===== src/rtl/mseq_pkg.sv =====
// Shared definitions for the 4-bit M-sequence generator and synchronizer.
//   LFSR_W       : LFSR width
//   TAPS_DEFAULT : default feedback tap mask (x^4 + x^3 + 1, period 15)
//   sync_state_e : synchronizer state encoding
//   lfsr_next()  : one LFSR step, new bit enters at bit 0
package mseq_pkg;

  localparam int unsigned LFSR_W = 4;
  localparam logic [LFSR_W-1:0] TAPS_DEFAULT = 4'b1001;

  typedef enum logic [1:0] {
    HUNT   = 2'd0,
    VERIFY = 2'd1,
    LOCK   = 2'd2
  } sync_state_e;

  // Shift left, feedback bit = XOR of the tapped state bits.
  function automatic logic [LFSR_W-1:0] lfsr_next(input logic [LFSR_W-1:0] state,
                                                   input logic [LFSR_W-1:0] taps);
    return {state[LFSR_W-2:0], ^(state & taps)};
  endfunction

endpackage


===== src/rtl/mseq_sync_if.sv =====
// Serial bit stream carried from the line side into the synchronizer.
//   in_bit   : received serial bit
//   in_valid : one-cycle strobe qualifying in_bit
//   master   : drives the stream; slave : consumes it
interface mseq_sync_if;

  logic in_bit;
  logic in_valid;

  modport master (output in_bit, output in_valid);
  modport slave  (input  in_bit, input  in_valid);

endinterface


===== src/rtl/mseq_step.sv =====
// Combinational LFSR step: predicted bit and the two candidate next windows.
//   i_phase      : current 4-bit window (oldest bit in bit 3)
//   i_bit        : received bit
//   o_exp_bit_c  : predicted next bit
//   o_match_c    : received bit equals prediction
//   o_flywheel_c : window advanced with the predicted bit
//   o_shift_c    : window advanced with the received bit
module mseq_step
  import mseq_pkg::*;
#(
  parameter logic [LFSR_W-1:0] TAPS = TAPS_DEFAULT
) (
  input  logic [LFSR_W-1:0] i_phase,
  input  logic              i_bit,
  output logic              o_exp_bit_c,
  output logic              o_match_c,
  output logic [LFSR_W-1:0] o_flywheel_c,
  output logic [LFSR_W-1:0] o_shift_c
);

  assign o_flywheel_c = lfsr_next(i_phase, TAPS);
  assign o_exp_bit_c  = o_flywheel_c[0];
  assign o_shift_c    = {i_phase[LFSR_W-2:0], i_bit};
  assign o_match_c    = (i_bit == o_exp_bit_c);

endmodule


===== src/rtl/mseq_sync.sv =====
// Serial M-sequence synchronizer: hunts the LFSR window from the incoming
// bits, verifies it over LOCK_N predictions, then flywheels while tracking
// mispredictions.
//   CLK_50MHZ : system clock, rising edge
//   RST       : synchronous active-high reset
//   s_in      : serial bit stream (in_bit / in_valid)
//   locked    : high while in LOCK
//   phase     : local LFSR window (oldest bit in bit 3)
//   exp_bit   : predicted next bit, combinational from phase
//   bit_err   : one-cycle pulse on a misprediction while locked
//   err_cnt   : saturating count of locked mispredictions
//   epoch     : one-cycle pulse when, locked, phase advances to all-ones
module mseq_sync
  import mseq_pkg::*;
#(
  parameter logic [LFSR_W-1:0] TAPS   = TAPS_DEFAULT,
  parameter int unsigned       LOCK_N = 8,
  parameter int unsigned       MISS_N = 3,
  parameter int unsigned       ERR_W  = 16
) (
  input  logic              CLK_50MHZ,
  input  logic              RST,
  mseq_sync_if.slave        s_in,
  output logic              locked,
  output logic [LFSR_W-1:0] phase,
  output logic              exp_bit,
  output logic              bit_err,
  output logic [ERR_W-1:0]  err_cnt,
  output logic              epoch
);

  localparam int unsigned HUNT_W = 3;
  localparam int unsigned CNT_W  = 4;
  localparam logic [HUNT_W-1:0] HUNT_FULL = HUNT_W'(LFSR_W);

  sync_state_e       r_state;
  logic [HUNT_W-1:0] r_hunt_cnt;
  logic [CNT_W-1:0]  r_match_cnt;
  logic [CNT_W-1:0]  r_miss_cnt;
  logic [LFSR_W-1:0] r_phase;
  logic              r_locked;
  logic              r_bit_err;
  logic              r_epoch;
  logic [ERR_W-1:0]  r_err_cnt;

  logic              w_exp_bit;
  logic              w_match;
  logic [LFSR_W-1:0] w_flywheel;
  logic [LFSR_W-1:0] w_shift;

  mseq_step #(.TAPS(TAPS)) u_step (
    .i_phase      (r_phase),
    .i_bit        (s_in.in_bit),
    .o_exp_bit_c  (w_exp_bit),
    .o_match_c    (w_match),
    .o_flywheel_c (w_flywheel),
    .o_shift_c    (w_shift)
  );

  // Acquisition / tracking FSM with its counters and registered outputs.
  always_ff @(posedge CLK_50MHZ) begin
    if (RST) begin
      r_state     <= HUNT;
      r_hunt_cnt  <= '0;
      r_match_cnt <= '0;
      r_miss_cnt  <= '0;
      r_phase     <= '0;
      r_locked    <= 1'b0;
      r_bit_err   <= 1'b0;
      r_epoch     <= 1'b0;
      r_err_cnt   <= '0;
    end else begin
      r_bit_err <= 1'b0;
      r_epoch   <= 1'b0;
      if (s_in.in_valid) begin
        case (r_state)
          HUNT: begin
            r_phase <= w_shift;
            if (r_hunt_cnt != HUNT_FULL) r_hunt_cnt <= r_hunt_cnt + HUNT_W'(1);
            // Window is complete once this bit brings the count to four;
            // the all-zero lockup window is never accepted.
            if ((r_hunt_cnt >= HUNT_FULL - HUNT_W'(1)) && (w_shift != '0)) begin
              r_state     <= VERIFY;
              r_match_cnt <= '0;
            end
          end
          VERIFY: begin
            if (w_match) begin
              r_phase     <= w_flywheel;
              r_match_cnt <= r_match_cnt + CNT_W'(1);
              if (r_match_cnt == CNT_W'(LOCK_N - 1)) begin
                r_state    <= LOCK;
                r_locked   <= 1'b1;
                r_miss_cnt <= '0;
              end
            end else begin
              // Offending bit is dropped; hunting restarts from an empty window.
              r_state    <= HUNT;
              r_hunt_cnt <= '0;
            end
          end
          LOCK: begin
            r_phase <= w_flywheel;
            r_epoch <= (w_flywheel == '1);
            if (!w_match) begin
              r_bit_err <= 1'b1;
              if (r_err_cnt != '1) r_err_cnt <= r_err_cnt + ERR_W'(1);
              if (r_miss_cnt == CNT_W'(MISS_N - 1)) begin
                r_state    <= HUNT;
                r_hunt_cnt <= '0;
                r_locked   <= 1'b0;
                r_miss_cnt <= '0;
              end else begin
                r_miss_cnt <= r_miss_cnt + CNT_W'(1);
              end
            end else begin
              r_miss_cnt <= '0;
            end
          end
          default: begin
            r_state <= HUNT;
          end
        endcase
      end
    end
  end

  assign locked  = r_locked;
  assign phase   = r_phase;
  assign exp_bit = w_exp_bit;
  assign bit_err = r_bit_err;
  assign err_cnt = r_err_cnt;
  assign epoch   = r_epoch;

endmodule


===== src/flat_wrapper.sv =====
// flat-port wrapper written by rule: the top's interface ports become plain ports
module mseq_sync_flat import mseq_pkg::*;
#(
  parameter logic [LFSR_W-1:0] TAPS   = TAPS_DEFAULT,
  parameter int unsigned       LOCK_N = 8,
  parameter int unsigned       MISS_N = 3,
  parameter int unsigned       ERR_W  = 16
)
  (CLK_50MHZ, RST, locked, phase, exp_bit, bit_err, err_cnt, epoch, s_in_in_bit, s_in_in_valid);
  mseq_sync_if s_in_i ();
  input  logic CLK_50MHZ;
  input  logic RST;
  output logic locked;
  output logic [LFSR_W-1:0] phase;
  output logic exp_bit;
  output logic bit_err;
  output logic [ERR_W-1:0] err_cnt;
  output logic epoch;
  input wire logic [$bits(s_in_i.in_bit)-1:0] s_in_in_bit;
  input wire logic [$bits(s_in_i.in_valid)-1:0] s_in_in_valid;
  assign s_in_i.in_bit = s_in_in_bit;
  assign s_in_i.in_valid = s_in_in_valid;
  mseq_sync #(.TAPS(TAPS), .LOCK_N(LOCK_N), .MISS_N(MISS_N), .ERR_W(ERR_W)) u_core (.CLK_50MHZ(CLK_50MHZ), .RST(RST), .s_in(s_in_i), .locked(locked), .phase(phase), .exp_bit(exp_bit), .bit_err(bit_err), .err_cnt(err_cnt), .epoch(epoch));
endmodule

===== config.mk =====
export PLATFORM = asap7
export DESIGN_NAME = mseq_sync_flat
export DESIGN_NICKNAME = d
export VERILOG_FILES = /design/src/rtl/mseq_pkg.sv /design/src/rtl/mseq_sync_if.sv /design/src/rtl/mseq_step.sv /design/src/rtl/mseq_sync.sv /design/src/flat_wrapper.sv
export SDC_FILE = /design/constraint.sdc
export NUM_CORES = 1
export LEC_CHECK = 0
export BUFFER_PORTS_ARGS = -buffer_cell BUFx2_ASAP7_75t_R
export CAP_MARGIN = 20
export CORE_UTILIZATION = 55
export CORNER = BC
export CTS_CLUSTER_SIZE = 28
export DETAILED_ROUTE_END_ITERATION = 16
export GPL_ROUTABILITY_DRIVEN = 0
export MAX_ROUTING_LAYER = M5
export PLACE_DENSITY_LB_ADDON = 0.12
export SYNTH_ARGS = -nofsm -noshare
export SYNTH_HDL_FRONTEND = slang
export SYNTH_SLANG_ARGS = --single-unit
export TNS_END_PERCENT = 1

===== constraint.sdc =====
# times in ps, capacitances in fF
create_clock -name CLK_50MHZ -period 560 [get_ports CLK_50MHZ]
set_clock_uncertainty 20 [all_clocks]
set_input_delay 112 -clock CLK_50MHZ [delete_from_list [all_inputs] [get_ports CLK_50MHZ]]
set_output_delay 112 -clock CLK_50MHZ [all_outputs]
set_load 10 [all_outputs]

=== Word level (Yosys, flattened, before mapping) ===
Index checks and enable logic that the tools add are counted.

* Equality and inequality tests: 16
* Reductions and logical operators: 15
* $add $sub $neg: 4
* Magnitude comparators: 1
* Mux-type cells: 27
* Bitwise gates (word level): 3

{| class="wikitable"
|+ Operators with widths
! kind !! count
|-
| 2-to-1 mux 4 bit || 7
|-
| adder 16 x 1 -> 16 bit (second input constant) || 1
|-
| != test 16 bit (second input constant) || 1
|-
| case mux 4 bit (2 select lines) || 2
|-
| 2-to-1 mux 3 bit || 4
|-
| case mux 4 bit (3 select lines) || 1
|-
| AND reduction 4 bit || 3
|-
| AND reduction 6 bit || 2
|-
| 2-to-1 mux 2 bit || 5
|-
| != test 2 x 1 -> 1 bit (second input constant) || 5
|-
| case mux 3 bit (3 select lines) || 1
|-
| adder 4 x 1 -> 4 bit (second input constant) || 2
|-
| != test 3 bit (second input constant) || 2
|-
| case mux 2 bit (3 select lines) || 1
|-
| 2-to-1 mux 1 bit || 5
|-
| AND reduction 5 bit || 1
|-
| equality test 4 x 2 -> 1 bit (second input constant) || 1
|-
| equality test 4 x 3 -> 1 bit (second input constant) || 1
|-
| equality test 4 bit (second input constant) || 1
|-
| != test 2 bit (second input constant) || 2
|-
| nonzero test 2 bit || 2
|-
| nonzero test 4 bit || 1
|-
| XOR reduction 4 bit || 1
|-
| adder 3 x 1 -> 3 bit (second input constant) || 1
|-
| 11 further kinds || 13
|}

* Register bits: 36
* Output and inout port bits: 24
* Word-level logic and storage cells: 75

=== Depth between registers and ports, before layout ===
Gate-level depths: netlist of the first run.

* Depth in word-level cells: 4
* Depth in mapped cells: 9
* Mapped depth without buffers: 6

=== Cells and area by module ===
A second synthesis of the first run with hierarchy kept.

* Cell total of the unflattened synthesis: 251
* Area, all modules: 30.049 um^2

{| class="wikitable"
|+ By module, submodules not included
! module !! times used !! cells each !! area an instance (um^2)
|-
| mseq_sync || 1 || 241 || 29.116
|-
| mseq_step || 1 || 10 || 0.933
|}

=== Least setup slack after synthesis of the first run ===
No wires, ideal clock.

* Kind: input -> register
* Start point: input s_in_in_valid
* End point: register u_core.r_err_cnt[2], in the netlist u_core.err_cnt[2]
* Required time: 524.7 ps
* Data arrival time: 253.5 ps
* Stages on the path: 8
* Path slack: 271.2 ps
* Path through: BUFx2 > AND3x1 > OA211x2 > BUFx6f > BUFx6f > NAND2x1 > OR2x2 > AND3x1

* Word-level cells in the longest chain between the ends: 1

{| class="wikitable"
|+ RTL lines
! element !! RTL line !! source
|-
| start: declaration || flat_wrapper.sv:20 || <nowiki>input wire logic [$bits(s_in_i.in_valid)-1:0] s_in_in_valid;</nowiki>
|-
| AND reduction 4 bit (no line) || n/a ||
|-
| end signal: assignment || mseq_sync.sv:107 || <nowiki>if (r_err_cnt != '1) r_err_cnt <= r_err_cnt + ERR_W'(1);</nowiki>
|-
| end: declaration || mseq_sync.sv:44 || <nowiki>logic [ERR_W-1:0] r_err_cnt;</nowiki>
|}

Every way passes these cells.
A chain may end at the register's enable or synchronous reset.

=== Final worst setup path of the first run ===
* Start point: register u_core.r_phase[3], in the netlist u_core.phase[3]
* End point: output exp_bit

* Word-level cells in the longest chain between the ends: 1

{| class="wikitable"
|+ RTL lines
! element !! RTL line !! source
|-
| start: declaration || mseq_sync.sv:40 || <nowiki>logic [LFSR_W-1:0] r_phase;</nowiki>
|-
| start signal: assignment || mseq_sync.sv:78 || <nowiki>r_phase <= w_shift;</nowiki>
|-
| start signal: assignment || mseq_sync.sv:89 || <nowiki>r_phase <= w_flywheel;</nowiki>
|-
| start signal: assignment || mseq_sync.sv:103 || <nowiki>r_phase <= w_flywheel;</nowiki>
|-
| XOR reduction 4 bit || mseq_pkg.sv:20 || <nowiki>return {state[LFSR_W-2:0], ^(state & taps)};</nowiki>
|-
| end: declaration || flat_wrapper.sv:15 || <nowiki>output logic exp_bit;</nowiki>
|}

Every way passes these cells.

==> run_results.csv, run 1 <==
group,metric,value,unit
sta,rsz0062_at_grt,"false",
clock_network,clkTransAtPathRegs,26,ps
yosys,synth_flop_cell,"DFFHQNx1",
routing,drtIter0Drc,31,
sta,maxSlewViolCount,0,
clock_network,clock_sinks,36,
routing,firstDrtPassIters,2,
die,initial_core_util,56.5,%
global_route,top_usage_layer,"M2",
clock_network,clock_latency,39,ps
critical_path,critPathMaxStageDelay,47,ps
global_route,grt_pass1_vias,1751,
critical_path,critPathKind,"flop to output pin",
clock_network,cts_max_level,2,
critical_path,crit_path_start_kind,"flop",
yosys,syn_avg_cell_area,0.122,sq um
clock_network,cts_buffer_depth,2,
clock_network,cts_setup_buffers,0,
critical_path,worst-r2r-cell-count,6,
power_and_ir_drop,design_power_total,0.201,mW
cells_and_area,layout-drive-gt1-share,29.1,%
sta,finalHoldViolations,0,
routing,viasPerCell,6.31,
yosys,synth.most_common_cell,"INVx1",
placement,io_buffers,27,
die,row_count,26,
yosys,ys_top_cells_by_area,"DFFHQNx1 37%, INVx1 6.1%, AND3x1 5.0%, AOI21x1 5.0%, NAND2x1 5.0%",
yosys,yosys_warnings,1,
die,core-area,49.7,sq um
placement,dp_hpwl,326,um
critical_path,reg2reg_to,"u_core.err_cnt[7]$_SDFFE_PP0P_",
critical_path,worstReg2RegStart,"u_core.err_cnt[3]$_SDFFE_PP0P_",
routing,antenna_left,0,
sta,fmaxAchievable,3620,MHz
critical_path,cp.required,428,ps
yosys,synthesis.area,28.1,sq um
yosys,ys_seq_area_share,37.4,%
clock_network,cts-buffers-inserted,5,
cells_and_area,area_delta_synth_final,12.4,%
yosys,synth_area_leader_cell,"DFFHQNx1",
sta,setup_viol,0,
sta,worst_pin_slew,103,ps
global_route,grt_start_max_net_pins,21,
run,drv_cap,0,
die,io_pins,28,
power_and_ir_drop,peakVddDrop,1.96,mV
status,outcome,"finished, final reports clean",
sta,relSlewSlack,67.8,%
yosys,syn_nets,234,
global_route,m2_usage,16.7,%
sta,min_period,276,ps
global_route,track_usage,8.72,%
critical_path,arrival,144,ps
clock_network,cts_resized,0,
power_and_ir_drop,power_density,6370,nW/um^2
critical_path,crit_path_top_delay_cell,"DFFHQNx1",
die,die_area,83.6,sq um
hold_path,hold-path-cell-count,1,
global_route,overflow,0,
global_route,grt_util_m3,11.6,%
routing,vias,1931,
power_and_ir_drop,power_leakage,19.3,nW
cells_and_area,antenna-diode-count,0,
yosys,netlist_instances,230,
sta,fin_hold_ws,19.9,ps
yosys,ys_types,29,
sta,fin_crit_sh,49.4,%
clock_network,cts_hold_buffers,0,
critical_path,crit_path_max_fanout,3,
critical_path,cp-end-kind,"output pin",
routing,wl,443,um
yosys,yosysTopAreaCellShare,37.4,%
die,die_h,9.14,um
global_route,grtUsagem4,2.30,%
global_route,grt_first_pass_wirelength,743,um
yosys,synth_common_cells,"39 x INVx1, 36 x DFFHQNx1, 16 x AND3x1, 16 x NAND2x1, 15 x AO21x1",
routing,drc,0,
hold_path,min_from,"u_core.err_cnt[3]$_SDFFE_PP0P_",
clock_network,cts-root-buf,"BUFx2",
yosys,ys_async_sr_fraction,0,%
critical_path,crit_chain,"XOR2x2 -> BUFx2",
yosys,yosys_register_bits,36,
sta,tns,0,ps
critical_path,r2r_setup_slack,304,ps
clock_network,cts_tree,"done",
routing,wl_per_cell,1.45,um
hold_path,hold_class,"flop to flop",
cells_and_area,nets,257,
hold_path,min_to,"u_core.err_cnt[3]$_SDFFE_PP0P_",
die,fp.dieW,9.14,um
-- cell usage in the layout (no fill, tap or decap), types with 3 or more instances in the layout --
cell	instances
AO21x1	15
XNOR2x2	4
OA211x2	8
INVx1	39
DFFHQNx1	36
AND2x2	4
OR5x1	4
NAND2x1	16
XOR2x2	3
NOR2x1	13
OAI21x1	6
AOI21x1	12
OR2x2	5
AND3x1	16
BUFx2	32
OR4x1	5
OA21x2	11
OR3x1	8
AND4x1	4
-- worst max path at each step --
stage / to / cells past startpoint / start
final: exp_bit / 2 / u_core.phase[3]$_SDFFE_PP0P_
after global routing: exp_bit / 2 / u_core.phase[3]$_SDFFE_PP0P_
after CTS: exp_bit / 2 / u_core.phase[3]$_SDFFE_PP0P_
after detailed placement: u_core.err_cnt[5]$_SDFFE_PP0P_ / 6 / s_in_in_bit
after global placement: u_core.err_cnt[5]$_SDFFE_PP0P_ / 6 / s_in_in_bit
after floorplan: u_core.err_cnt[2]$_SDFFE_PP0P_ / 8 / s_in_in_valid
-- layout make-up --
type	instances	area [sq um]
clock buffers	8	0.948
fillers	287	18.1
inverters	39	1.71
multi-input cells	144	14.9
flip-flops and latches	36	10.5
well taps	52	1.52
repair buffers	27	1.97
-- sequential cells by signal, summed over array words and instances (netlist names) --
signal / flops
u_core.bit_err: 1
u_core.r_state: 2
u_core.r_hunt_cnt: 3
u_core.r_match_cnt: 4
u_core.phase: 4
u_core.r_miss_cnt: 4
u_core.epoch: 1
u_core.err_cnt: 16
u_core.locked: 1
-- logic make-up after synthesis --
kind of cell              synth area share, %
and+or+nand+nor                          27.1
AOI/OAI and AO/OA                        22.0
buffers and inverters                    9.46
DFF                                      37.4
xor gates and xnor gates                 4.00
-- report_power, final --
group | leakage [nW] | total (mW) | switching, mW | internal (mW)
clock | 0.761 | 0.0739 | 0.0335 | 0.0404
sequential | 5.92 | 0.101 | 0.00279 | 0.0986
combinational | 12.6 | 0.0255 | 0.0160 | 0.00945
-- per-layer routing --
metal  up-vias  routed length, um  part of all wire (%)
M1         817                  -                     -
M2        1011                208                    47
M3          82                195                    44
M4          21                 25                   5.6
M5           0                 13                   2.9
M6           0                  0                     0
M7           -                  0                     0
-- critical path, delay by kind of cell (launching register included) --
| kind | cells | cell delay [ps] |
|---|---|---|
| buffers and inverters | 1 | 27 |
| xor gates and xnor gates | 1 | 32 |
| DFF | 1 | 47 |
-- stage by stage --
step	std cells	setup WS (ps)	area, sq um	utilization [%]
final	306	284	31.5	63.5
after global routing	306	277	31.5	63.5
after CTS	306	282	31.5	63.5
after detailed placement	298	250	30.6	61.6
after global placement	298	252	30.6	61.6
after floorplan	230	271	28.1	-
Power figures use the tool's default switching activity.
==> inputs of run 2 (changes only) <==
--- a/config.mk
+++ b/config.mk
@@ -5,9 +5,10 @@
 export SDC_FILE = /design/constraint.sdc
 export NUM_CORES = 1
 export LEC_CHECK = 0
+export ABC_AREA = 1
 export BUFFER_PORTS_ARGS = -buffer_cell BUFx2_ASAP7_75t_R
 export CAP_MARGIN = 20
-export CORE_UTILIZATION = 55
+export CORE_UTILIZATION = 54
 export CORNER = BC
 export CTS_CLUSTER_SIZE = 28
 export DETAILED_ROUTE_END_ITERATION = 16
==> constraint.sdc (replaced) <==
# times in ps, capacitances in fF
create_clock -name CLK_50MHZ -period 240 [get_ports CLK_50MHZ]
set_clock_uncertainty 20 [all_clocks]
set_input_delay 48 -clock CLK_50MHZ [delete_from_list [all_inputs] [get_ports CLK_50MHZ]]
set_output_delay 48 -clock CLK_50MHZ [all_outputs]
set_load 10 [all_outputs]
==> run 2 against run 1 <==
Synthesized area grew 26%. Flip-flop and latch count stayed put. Design area up 29%. Worst hold slack got worse by 2.6 ps. Setup slack lost 270 ps. Critical path depth increased by 4. Wire length rose by 24%. Core utilization up 1.2 points. Sequential power rose to 2.7 times the previous value. Total power rose to 3.6 times the previous value. Count of clock-buffer cells in the layout is the same. Critical path type is now flop to flop. Largest cell class unchanged. Largest power group is now combinational logic.
==> run_results.csv, run 2 <==
group,metric,value,unit
cells_and_area,nets,342,
global_route,m2_usage,18.0,%
sta,fin_crit_sh,95.5,%
cells_and_area,layout-drive-gt1-share,27.7,%
yosys,yosys_register_bits,36,
critical_path,crit_path_start_kind,"flop",
die,row_count,29,
yosys,synth_flop_cell,"DFFHQNx1",
placement,place_area,39.8,sq um
global_route,grt_pass1_vias,2147,
critical_path,critPathMaxStageDelay,52,ps
routing,viasPerCell,5.79,
yosys,synthesis.area,35.4,sq um
routing,wl_per_cell,1.39,um
clock_network,cts_max_level,2,
clock_network,clock_sinks,36,
clock_network,cts_hold_buffers,0,
power_and_ir_drop,power_leakage,25.2,nW
critical_path,crit_path_top_delay_cell,"DFFHQNx1",
yosys,syn_avg_cell_area,0.121,sq um
critical_path,cp.required,250,ps
hold_path,min_from,"RST",
sta,min_period,229,ps
yosys,synth_common_cells,"43 x INVx1, 42 x NOR2x1, 41 x NAND2x1, 36 x DFFHQNx1, 32 x AOI21x1",
critical_path,reg2reg_to,"u_core.phase[3]$_SDFFE_PP0P_",
cells_and_area,layout_common_cells,"43 x INVx1, 42 x NOR2x1, 41 x NAND2x1",
sta,tns,0,ps
yosys,syn_nets,297,
yosys,synth.most_common_cell,"INVx1",
yosys,ys_seq_area_share,29.6,%
clock_network,cts-buffers-inserted,5,
sta,setup_ws,10.9,ps
die,initial_core_util,56.3,%
global_route,grt_start_max_net_pins,27,
hold_path,hold_class,"input pin to flop",
sta,rsz0062_at_grt,"false",
sta,relSlewSlack,74.6,%
sta,finalHoldViolations,0,
cells_and_area,mostFrequentLayoutCell,"INVx1",
yosys,ys_async_sr_fraction,0,%
clock_network,cts-root-buf,"BUFx2",
yosys,yosys_warnings,1,
clock_network,cts_tree,"done",
global_route,track_usage,9.53,%
placement,dp_hpwl,441,um
die,die_area,102,sq um
die,fp.dieW,10.1,um
routing,antenna_left,0,
critical_path,worst-r2r-cell-count,6,
hold_path,hold-path-cell-count,4,
cells_and_area,area_delta_synth_final,15.0,%
power_and_ir_drop,power_density,17900,nW/um^2
global_route,grt_util_m3,13.6,%
yosys,yosysTopAreaCellShare,29.6,%
sta,setup_viol,0,
sta,maxSlewViolCount,0,
sta,fmaxAchievable,4360,MHz
global_route,top_usage_layer,"M2",
routing,drtIter0Drc,27,
placement,io_buffers,27,
hold_path,min_to,"u_core.err_cnt[3]$_SDFFE_PP0P_",
cells_and_area,largest_register_ffs,16,
critical_path,cp-end-kind,"flop",
die,die_h,10.1,um
critical_path,critPathKind,"flop to flop",
die,io_pins,28,
clock_network,cts_setup_buffers,0,
routing,drc,0,
yosys,ys_types,24,
yosys,netlist_instances,293,
critical_path,arrival,239,ps
yosys,synth_area_leader_cell,"DFFHQNx1",
die,core-area,63.0,sq um
critical_path,crit_chain,"XOR2x2 -> XOR2x2 -> NAND2x1 -> NAND2x1 -> NOR2x1 -> AOI211x1",
cells_and_area,fillers,369,
run,drv_cap,0,
critical_path,r2r_setup_slack,11,ps
clock_network,clock_latency,39,ps
global_route,grtUsagem4,2.15,%
critical_path,crit_path_max_fanout,8,
critical_path,path_delay_family,"XOR/XNOR gates",
status,outcome,"finished, final reports clean",
global_route,overflow,0,
clock_network,cts_buffer_depth,2,
power_and_ir_drop,peakVddDrop,6.25,mV
critical_path,cp.buffers_inverters,0,
critical_path,worstReg2RegStart,"u_core.phase[0]$_SDFFE_PP0P_",
routing,firstDrtPassIters,4,
routing,vias,2297,
routing,wl,551,um
yosys,ys_top_cells_by_area,"DFFHQNx1 30%, AOI21x1 11%, NOR2x1 10%, NAND2x1 10%, OAI21x1 6.3%",
global_route,grt_first_pass_wirelength,965,um
cells_and_area,final_design_area_no_fill,40.8,sq um
clock_network,clkTransAtPathRegs,26,ps
placement,preCtsSetupSlack,9.94,ps
sta,worst_pin_slew,81.2,ps
cells_and_area,antenna-diode-count,0,
clock_network,cts_resized,0,
==> run 2: cell count changes after synthesis, moves of 7 or more <==
cell / change
AND3x1: -10
OR3x1: -8
BUFx2: -7
OAI21x1: +13
AOI21x1: +20
OA21x2: -7
NAND3x1: +7
XOR2x2: +9
NAND2x1: +25
OA211x2: -8
AO21x1: -7
NOR2x1: +29
==> run 2: per-layer routing <==
layer / wire length (um) / up-vias
M1: - / 1007
M5: 15 / 0
M7: 0 / -
M3: 255 / 75
M6: 0 / 0
M2: 240 / 1197
M4: 39 / 18
==> run 2: metrics by stage <==
step / hold slack, ps / util, % / power, mW / cells
after detailed placement: 24.7 / 63.2 / 0.567 / 389
final: 17.3 / 64.7 / 0.730 / 397
after global placement: 24.6 / 63.2 / 0.567 / 389
after CTS: 18.2 / 64.7 / 0.734 / 397
after floorplan: 21.8 / - / 0.523 / 293
after global routing: 18.7 / 64.7 / 0.752 / 397
==> run 2: cell type report <==
| cell class | count | area [sq um] | share of cell area [%] |
|---|---|---|---|
| Clock buffer | 8 | 0.948 | 2.33 |
| Multi-Input combinational cell | 203 | 22.0 | 54.0 |
| Timing Repair Buffer | 43 | 3.37 | 8.26 |
| Inverter | 49 | 2.26 | 5.55 |
| Sequential cell | 36 | 10.5 | 25.8 |
| Tap cell | 58 | 1.69 | 4.15 |
==> run 2: where the power goes <==
part	internal (mW)	switching (mW)
logic	0.0959	0.188
clock network	0.0943	0.0789
registers	0.252	0.0214
total	0.442	0.288
==> run 2: worst max path at each step <==
stage | from | to | slack (ps) | cells after the start
3_3_place_gp | u_core.phase[0]$_SDFFE_PP0P_ | u_core.phase[0]$_SDFFE_PP0P_ | 12 | 7
6_report | u_core.phase[0]$_SDFFE_PP0P_ | u_core.phase[3]$_SDFFE_PP0P_ | 11 | 6
4_1_cts | u_core.phase[0]$_SDFFE_PP0P_ | exp_bit | 10 | 2
5_1_grt | u_core.phase[0]$_SDFFE_PP0P_ | u_core.phase[3]$_SDFFE_PP0P_ | 2 | 6
2_1_floorplan | u_core.phase[0]$_SDFFE_PP0P_ | u_core.err_cnt[12]$_SDFFE_PP0P_ | -1 | 8
3_5_place_dp | u_core.phase[0]$_SDFFE_PP0P_ | u_core.phase[0]$_SDFFE_PP0P_ | 10 | 7
==> run 2: logic make-up after synthesis <==
group	after synthesis	share of synthesized area, %
and+or+nand+nor	122	33.9
AOI/OAI and AO/OA	66	21.4
buffers and inverters	54	8.35
DFF	36	29.6
xor gates and xnor gates	15	6.79
==> run 2: worst register-to-register path, stage delays in order, from the launching register on <==
cell and delay, ps:
DFFHQNx1 52, XOR2x2 39, XOR2x2 35, NAND2x1 15
NAND2x1 32, NOR2x1 16, AOI211x1 12
